$ cat config.mk
export PLATFORM = asap7
export DESIGN_NAME = mem_arbiter
export DESIGN_NICKNAME = d
export VERILOG_FILES = /design/src/rtl/mem_arbiter_pkg.sv /design/src/rtl/mem_arbiter_arb_picker.sv /design/src/rtl/mem_arbiter.sv
export SDC_FILE = /design/constraint.sdc
export NUM_CORES = 1
export LEC_CHECK = 0
export ABC_AREA = 1
export BUFFER_PORTS_ARGS = -buffer_cell BUFx2_ASAP7_75t_R
export CORE_ASPECT_RATIO = 0.8
export CORE_MARGIN = 1
export CORE_UTILIZATION = 45
export CORNER = TC
export DETAILED_ROUTE_END_ITERATION = 8
export HOLD_SLACK_MARGIN = 5.0
export PLACE_DENSITY = 0.72
export SKIP_CTS_REPAIR_TIMING = 1
export SLEW_MARGIN = 40
export SYNTH_ARGS = -nofsm -noshare
export SYNTH_HDL_FRONTEND = slang
export SYNTH_SLANG_ARGS = --single-unit
$ cat constraint.sdc
# times in ps, capacitances in fF
create_clock -name clk -period 314 [get_ports clk]
set_input_delay 15.7 -clock clk [delete_from_list [all_inputs] [get_ports clk]]
set_output_delay 15.7 -clock clk [all_outputs]
set_load 2 [all_outputs]
$ cat src/rtl/mem_arbiter_pkg.sv
// mem_arbiter_pkg: shared FSM encoding, requester IDs and default widths for mem_arbiter.
package mem_arbiter_pkg;
  typedef enum logic [1:0] {ST_IDLE, ST_BUSY, ST_DONE} state_t;
  localparam logic [1:0] REQ_IF = 2'd0;
  localparam logic [1:0] REQ_LD = 2'd1;
  localparam logic [1:0] REQ_ST = 2'd2;
  localparam int W_DEF = 32;
  localparam int TIMEOUT_DEF = 15;
  localparam int STARVE_DEF = 4;
endpackage

$ cat src/rtl/mem_arbiter_arb_picker.sv
// arb_picker: combinational one-hot grant, store > load > fetch unless fetch is starved.
module arb_picker
  import mem_arbiter_pkg::*;
(
  input  logic       i_if_req,
  input  logic       i_ld_req,
  input  logic       i_st_req,
  input  logic       i_starve,
  output logic [2:0] o_grant
);
  logic w_if, w_ld, w_st;
  assign w_if = i_if_req && (i_starve || !(i_st_req || i_ld_req));
  assign w_st = i_st_req && !w_if;
  assign w_ld = i_ld_req && !i_st_req && !w_if;
  always_comb begin
    o_grant = '0;
    o_grant[REQ_IF] = w_if;
    o_grant[REQ_LD] = w_ld;
    o_grant[REQ_ST] = w_st;
  end
endmodule

$ cat src/rtl/mem_arbiter.sv
// mem_arbiter: three-requester (fetch/load/store) arbiter onto a single memory port,
// one transaction in flight, with fetch anti-starvation and a memory-ack timeout.
module mem_arbiter
  import mem_arbiter_pkg::*;
#(
  parameter int W       = W_DEF,
  parameter int TIMEOUT = TIMEOUT_DEF,
  parameter int STARVE  = STARVE_DEF
) (
  input  logic         clk,
  input  logic         rst_n,
  input  logic         i_if_req,
  input  logic         i_ld_req,
  input  logic         i_st_req,
  input  logic [W-1:0] i_if_addr,
  input  logic [W-1:0] i_ld_addr,
  input  logic [W-1:0] i_st_addr,
  input  logic [W-1:0] i_st_wdata,
  input  logic [3:0]   i_st_be,
  output logic         o_if_ack,
  output logic         o_ld_ack,
  output logic         o_st_ack,
  output logic [W-1:0] o_if_rdata,
  output logic [W-1:0] o_ld_rdata,
  output logic         o_bus_err,
  output logic         o_mem_req,
  output logic         o_mem_we,
  output logic [W-1:0] o_mem_addr,
  output logic [W-1:0] o_mem_wdata,
  output logic [3:0]   o_mem_be,
  input  logic         i_mem_ack,
  input  logic [W-1:0] i_mem_rdata
);
  localparam int TW = $clog2(TIMEOUT + 1);
  localparam int SW = $clog2(STARVE + 1);

  state_t       r_state, w_next;
  logic [1:0]   r_win;
  logic [W-1:0] r_addr, r_wdata, r_if_rdata, r_ld_rdata;
  logic [3:0]   r_be;
  logic         r_we, r_err;
  logic [TW-1:0] r_tcnt;
  logic [SW-1:0] r_starve;
  logic [2:0]   w_grant;
  logic         w_any, w_busy, w_done, w_timeout, w_finish;

  assign w_any     = i_if_req || i_ld_req || i_st_req;
  assign w_busy    = r_state == ST_BUSY;
  assign w_done    = r_state == ST_DONE;
  assign w_timeout = r_tcnt == TW'(TIMEOUT - 1);
  assign w_finish  = w_busy && (i_mem_ack || w_timeout);

  arb_picker u_picker (
    .i_if_req (i_if_req),
    .i_ld_req (i_ld_req),
    .i_st_req (i_st_req),
    .i_starve (r_starve == SW'(STARVE)),
    .o_grant  (w_grant)
  );

  always_comb begin
    w_next = r_state;
    unique case (r_state)
      ST_IDLE: w_next = w_any ? ST_BUSY : ST_IDLE;
      ST_BUSY: w_next = w_finish ? ST_DONE : ST_BUSY;
      ST_DONE: w_next = ST_IDLE;
      default: w_next = ST_IDLE;
    endcase
  end

  always_ff @(posedge clk or negedge rst_n) begin
    if (!rst_n) begin
      r_state    <= ST_IDLE;
      r_win      <= REQ_IF;
      r_addr     <= '0;
      r_wdata    <= '0;
      r_be       <= '0;
      r_we       <= 1'b0;
      r_err      <= 1'b0;
      r_tcnt     <= '0;
      r_starve   <= '0;
      r_if_rdata <= '0;
      r_ld_rdata <= '0;
    end else begin
      r_state <= w_next;
      if (r_state == ST_IDLE && w_any) begin
        r_win    <= w_grant[REQ_ST] ? REQ_ST : w_grant[REQ_LD] ? REQ_LD : REQ_IF;
        r_addr   <= w_grant[REQ_ST] ? i_st_addr : w_grant[REQ_LD] ? i_ld_addr : i_if_addr;
        r_wdata  <= w_grant[REQ_ST] ? i_st_wdata : '0;
        r_be     <= w_grant[REQ_ST] ? i_st_be : 4'hF;
        r_we     <= w_grant[REQ_ST];
        r_tcnt   <= '0;
        r_starve <= w_grant[REQ_IF] ? '0 :
                    (i_if_req && r_starve != SW'(STARVE)) ? r_starve + 1'b1 : r_starve;
      end
      if (w_busy)
        r_tcnt <= r_tcnt + 1'b1;
      // An ack landing on the final timeout cycle still counts as success.
      if (w_finish) begin
        r_err <= !i_mem_ack;
        if (r_win == REQ_IF)
          r_if_rdata <= i_mem_ack ? i_mem_rdata : '0;
        if (r_win == REQ_LD)
          r_ld_rdata <= i_mem_ack ? i_mem_rdata : '0;
      end
    end
  end

  assign o_mem_req   = w_busy;
  assign o_mem_we    = w_busy && r_we;
  assign o_mem_addr  = w_busy ? r_addr : '0;
  assign o_mem_wdata = w_busy ? r_wdata : '0;
  assign o_mem_be    = w_busy ? r_be : 4'h0;
  assign o_if_ack    = w_done && r_win == REQ_IF;
  assign o_ld_ack    = w_done && r_win == REQ_LD;
  assign o_st_ack    = w_done && r_win == REQ_ST;
  assign o_bus_err   = w_done && r_err;
  assign o_if_rdata  = r_if_rdata;
  assign o_ld_rdata  = r_ld_rdata;
endmodule

==> results.md, run 1 <==
* Pin count of the biggest net entering global routing at 67
* Fin. max-slew vios at 0
* CP required at 298 ps
* CP Capture Type: output port
* Clock Tree Buf Depth at 2
* Tightest Pin Transition at 175 ps
* Final setup viols at 0
* Via density at 6.20
* CP Launch Type: flop
* Number of global-route vias before repair at 9700
* Failing checks: negative hold slack
* Reg-to-reg setup timing slack at 15 ps
* Fin area at 187 um^2
* PwrDens at 18600 mW/mm^2
* Initial core utilization at 45.4%
* Drc violations at 0
* R2r startpoint: r_state[0]
* I/O Buffers at 307
* Post-synth cell types at 21
* CP Launch Point: r_state[0]
* Clock latency on the worst-skew pair at 84 ps
* Area of the core at 277 um^2
* Outcome: finished with violations
* CTS Root Cell: BUFx4
* Routed len/inst at 1.83 um
* First-pass detailed-route iteration total at 4
* Tmin final at 306 ps
* Wirelength, routed at 3450 um
* Ys Warns at 1
* TritonCTS Sinks at 144
* Synth Instances at 1004
* Fraction of layout cells with a size suffix above 1 at 41.4%
* Max-slew headroom at 45.4%
* Finished Layout Cells at 1880
* DRT antenna net count at 0
* Hold Startpoint: i_if_addr[28]
* Worst-path clk slew at 19 ps
* CTS H-Tree Depth at 4
* CTS buffer count at 17
* CP max stage cell: DFFASRHQNx1
* Synthesized area at 126 um^2
* Max-cap check violation count at 0
* Placed inst area at 156 um^2
* Final Cycle Share at 97.3%
* Placed cells at 1524
* Hold Slack at -31.5 ps
* Max frequency at 3270 MHz
* Critical Path, Cell by Cell: BUFx3 > NOR2x2 > INVx4 > BUFx10 > NOR2x1 > BUFx2
* CTS tree: built
* Worst path max stage delay at 70 ps
* Site Rows at 55
* Final hold vios at 64
* GRT Overall Usage at 10.8%
* Fillers at 1427
* Setup Skew at 5.19 ps
* Gpl congestion at 0.571
* Register area share after synthesis at 43.5%
* Avg Inst Size Synth at 0.125 um^2
* Detailed Place HPWL at 2270 um
* Setup slack after layout at 8.37 ps
* Storage cell area at 54.6 um^2
* Initial drt markers at 240
* WP data arrival at 290 ps
* Area of the die at 350 um^2
* Hold Crit Class: input port to flop
* Area Growth Syn to Fin at 49.0%
* Flops & latches, synth at 144
* First-pass GRT wire length at 4890 um
* Chip width at 20.7 um
* Worst-path maximum fanout at 10
* Final net count at 1927
* LEAKAGE at 135 nW
* GRT Residual Overflow at 0
* Die Ht at 16.9 um
* Worst VDD drop at 7.16 mV
* Crit Path Category: flop to output port
* Placement Setup Slack at 29.8 ps
* Via Count at 11700
* I/O pins at 308
* Pwr Total at 3.47 mW
* Multi-input gate area at 58.6 um^2
* Ant diodes at 0
flip-flops by register name, indices dropped and copies added, names as in the netlist:
| name | flops |
|---|---|
| r_be | 4 |
| r_win | 2 |
| r_starve | 3 |
| r_addr | 32 |
| o_ld_rdata | 32 |
| o_if_rdata | 32 |
| r_wdata | 32 |
| r_state | 2 |
| r_err | 1 |
| r_tcnt | 4 |
report_power, final:
group | switching (mW) | internal [mW] | leakage (nW)
Clock | 0.243 | 0.284 | 7.36
Sequential | 0.184 | 0.899 | 23.9
Combinational | 1.05 | 0.809 | 104
Total | 1.48 | 1.99 | 135
synthesized netlist by cell type:
| master | instances | share of area (%) |
|---|---|---|
| XOR2x2 | 1 | 0.13 |
| NAND2x2 | 3 | 0.35 |
| BUFx2 | 61 | 3.5 |
| NOR2x2 | 3 | 0.35 |
| BUFx3 | 7 | 0.49 |
| AND3x1 | 39 | 2.7 |
| NAND2x1 | 168 | 12 |
| AND2x2 | 5 | 0.35 |
| AOI21x1 | 35 | 3.3 |
| OR4x1 | 1 | 0.081 |
| NOR2x1 | 77 | 5.4 |
| OAI21x1 | 101 | 9.4 |
| AO21x1 | 103 | 7.2 |
| OR3x1 | 66 | 4.6 |
| DFFASRHQNx1 | 144 | 43 |
| INVx1 | 177 | 6.2 |
| TIEHIx1 | 1 | 0.035 |
| NAND3x1 | 1 | 0.13 |
| OA21x2 | 4 | 0.33 |
| INVx2 | 5 | 0.23 |
| BUFx5 | 2 | 0.19 |
routing by layer:
metal | wire length [um] | GRT usage [%]
M3 | 1620 | 19.6
M6 | 0 | 0
M5 | 132 | 2.77
M2 | 1220 | 25.2
M4 | 465 | 5.99
M7 | 3 | 0
cells by family after synthesis:
family                 share of synthesized area (%)
XOR/XNOR                                       0.128
other                                         0.0348
buffers and inverters                           10.6
AND/OR/NAND/NOR                                 25.6
AO/OA/AOI/OAI                                   20.1
flip-flops                                      43.5
layout make-up:
class / count / share of cell area, %
clock inverter: 11 / 1.06
inverter: 182 / 4.33
timing repair buffer: 661 / 26.9
sequential: 144 / 29.2
tie: 144 / 3.37
multi-input combinational: 607 / 31.3
clock buffer: 21 / 2.15
tap: 110 / 1.71
metrics by stage:
stage	TNS (ps)	utilization, %
after floorplan	0	-
after global placement	0	56.3
after detailed placement	0	56.3
after CTS	-136	58.5
after global routing	-16.8	67.6
final	0	67.6
cell usage in the layout (no fill, tap or decap), drive strengths merged:
cell / synthesis / layout
AND2: 5 / 5
AND3: 39 / 39
AO21: 103 / 103
AOI21: 35 / 35
BUF: 70 / 682
CKINVDC: 0 / 4
DFFASRHQN: 144 / 144
INV: 182 / 189
NAND2: 171 / 171
NAND3: 1 / 1
NOR2: 80 / 80
OA21: 4 / 4
OAI21: 101 / 101
OR3: 66 / 66
OR4: 1 / 1
TIEHI: 1 / 144
XOR2: 1 / 1
worst paths after layout:
check,cells after the start,end
min in group asynchronous,5,o_if_rdata[4]
min reg2reg,1,r_tcnt[3]
min,5,r_addr[28]
max,6,o_mem_wdata[10]
max in group asynchronous,5,o_if_rdata[14]
max reg2reg,7,o_if_rdata[24]
critical path: cells and delay by family (launching register included):
family	cells	cell delay [ps]
and+or+nand+nor	2	30
DFF	1	70
buffers and inverters	4	101
(Power assumes the default switching activity.)
==> run 2, diff against run 1 <==
--- a/config.mk
+++ b/config.mk
@@ -11,6 +11,7 @@
 export CORE_MARGIN = 1
 export CORE_UTILIZATION = 45
 export CORNER = TC
+export CTS_BUF_LIST = BUFx8_ASAP7_75t_R
 export DETAILED_ROUTE_END_ITERATION = 8
 export HOLD_SLACK_MARGIN = 5.0
 export PLACE_DENSITY = 0.72
==> run 2 against run 1 <==
Net effect:
- register-to-register slack hardly changed
- flip-flop and latch count stayed put
- the flow now finishes without violations
- count of clock-buffer cells in the layout is 3 lower
- sequential share of layout area is 0.88 points higher
- clock power is 14% lower
- critical path depth is 3 higher
- power is 4.3% lower
- via count is 1.5% lower
==> results.md, run 2 (synthesized netlist as in run 1, its figures left out) <==
* Final hold vios at 0 (-100%)
* Tightest Pin Transition at 170 ps (-4.40 ps)
* Gpl congestion at 0.571 (unchanged)
* TritonCTS Sinks at 144 (unchanged)
* Area Growth Syn to Fin at 44.6%
* Initial core utilization at 45.4% (unchanged)
* WP data arrival at 347 ps (+57 ps)
* Crit Path Category: flop to flop
* Pin count of the biggest net entering global routing at 67 (unchanged)
* CTS buffer count at 17 (unchanged)
* Detailed Place HPWL at 2270 um (unchanged)
* Most frequent cells in the layout: BUFx2 (586), INVx1 (176), NAND2x1 (168)
* Post-Route Utilization at 65.6% (-2.0 points)
* CP Capture Type: flop
* Via Count at 11500 (-1.5%)
* Number of global-route vias before repair at 9697 (-0.031%)
* Worst-path clk slew at 19 ps (about the same)
* CP Launch Type: flop
* Finished Layout Cells at 1837 (-2.3%)
* Area of the core at 277 um^2 (unchanged)
* Fin area at 182 um^2 (-2.9%)
* Final Cycle Share at 95.5% (-1.8 points)
* Via density at 6.25 (+0.80%)
* RSZ-0062 raised after global routing: false
* Setup slack after layout at 14.0 ps (+5.66 ps)
* CP required at 361 ps (+62 ps)
* Pwr Total at 3.32 mW (-4.3%)
* Setup Skew at 4.22 ps (-0.966 ps)
* First-pass detailed-route iteration total at 4 (unchanged)
* Commonest non-fill, non-tap cell in the layout: BUFx2
* Final setup viols at 0 (unchanged)
* Hold Crit Class: input port to flop
* Clock Tree Buf Depth at 2 (unchanged)
* Placement Setup Slack at 29.8 ps (unchanged)
* GRT Overall Usage at 10.8% (-0.020 points)
* CTS H-Tree Depth at 4 (unchanged)
* Ant diodes at 0 (unchanged)
* Tmin final at 300 ps (-5.66 ps)
* GRT Residual Overflow at 0 (unchanged)
* Outcome: finished clean
* Routed len/inst at 1.86 um (+1.7%)
* First-pass GRT wire length at 4880 um (-0.12%)
* Initial drt markers at 238 (-0.83%)
* I/O pins at 308 (unchanged)
* CTS Root Cell: BUFx8
* Final net count at 1884 (-2.2%)
* Area of the die at 350 um^2 (unchanged)
* Clock latency on the worst-skew pair at 63 ps (-21 ps)
* Fraction of layout cells with a size suffix above 1 at 38.9% (-2.4 points)
* Max-cap check violation count at 0 (unchanged)
* Hold Slack at 6.42 ps (+38.0 ps)
* LEAKAGE at 127 nW (-5.8%)
* PwrDens at 18300 mW/mm^2 (-1.4%)
* Max-slew headroom at 46.8% (+1.4 points)
* Site Rows at 55 (unchanged)
* Worst-path maximum fanout at 22 (+12)
* Die Ht at 16.9 um (unchanged)
* Worst VDD drop at 6.29 mV (-12%)
* Placed inst area at 156 um^2 (unchanged)
* Fin. max-slew vios at 0 (unchanged)
* Max frequency at 3330 MHz (+1.9%)
* I/O Buffers at 307 (unchanged)
* CTS tree: built
* Wirelength, routed at 3430 um (-0.58%)
* Drc violations at 0 (unchanged)
* Chip width at 20.7 um (unchanged)
* Setup TNS at 0 ps (unchanged)
* Placed cells at 1524 (unchanged)
* DRT antenna net count at 0 (unchanged)
run 2: final timing paths:
kind,from,to,slack [ps],depth (start not counted)
setup / recovery,r_state[1],r_addr[12],14,9
hold / removal,i_mem_rdata[19],o_ld_rdata[19],6,5
setup reg to reg,r_state[1],r_addr[12],14,9
hold reg to reg,r_tcnt[3],r_tcnt[3],62,1
max in group asynchronous,rst_n,o_if_rdata[14],230,4
min in group asynchronous,rst_n,o_if_rdata[7],8,4
run 2: layout make-up:
class	count	area (um^2)
sequential	144	54.6
tap	110	3.21
clock inverter	14	2.14
tie	144	6.30
clock buffer	18	3.15
inverter	182	8.06
timing repair buffer	618	46.5
fill	1473	95.0
multi-input combinational	607	57.6
run 2: critical path, cell delays in order, from the launching register on:
cell         delay [ps]
DFFASRHQNx1          68
BUFx3                26
NAND2x1              17
NOR2x2               19
BUFx6f               34
BUFx3                46
OAI21x1              18
BUFx2                23
OAI21x1              11
BUFx2                19
run 2: layer usage:
| layer | track usage, % | vias up | wire length, um |
|---|---|---|---|
| M1 | - | 4397 | - |
| M2 | 25.2 | 6041 | 1210 |
| M3 | 19.5 | 869 | 1620 |
| M4 | 5.69 | 169 | 456 |
| M5 | 3.02 | 0 | 140 |
| M6 | 0 | 0 | 0 |
| M7 | 0 | - | 0 |
run 2: power breakdown:
| part | total (mW) | internal, mW | leakage (nW) | switching [mW] |
|---|---|---|---|---|
| Sequential | 1.07 | 0.899 | 23.9 | 0.175 |
| Combinational | 1.80 | 0.770 | 97.3 | 1.03 |
| Clock | 0.453 | 0.218 | 5.83 | 0.235 |
| Total | 3.32 | 1.89 | 127 | 1.44 |
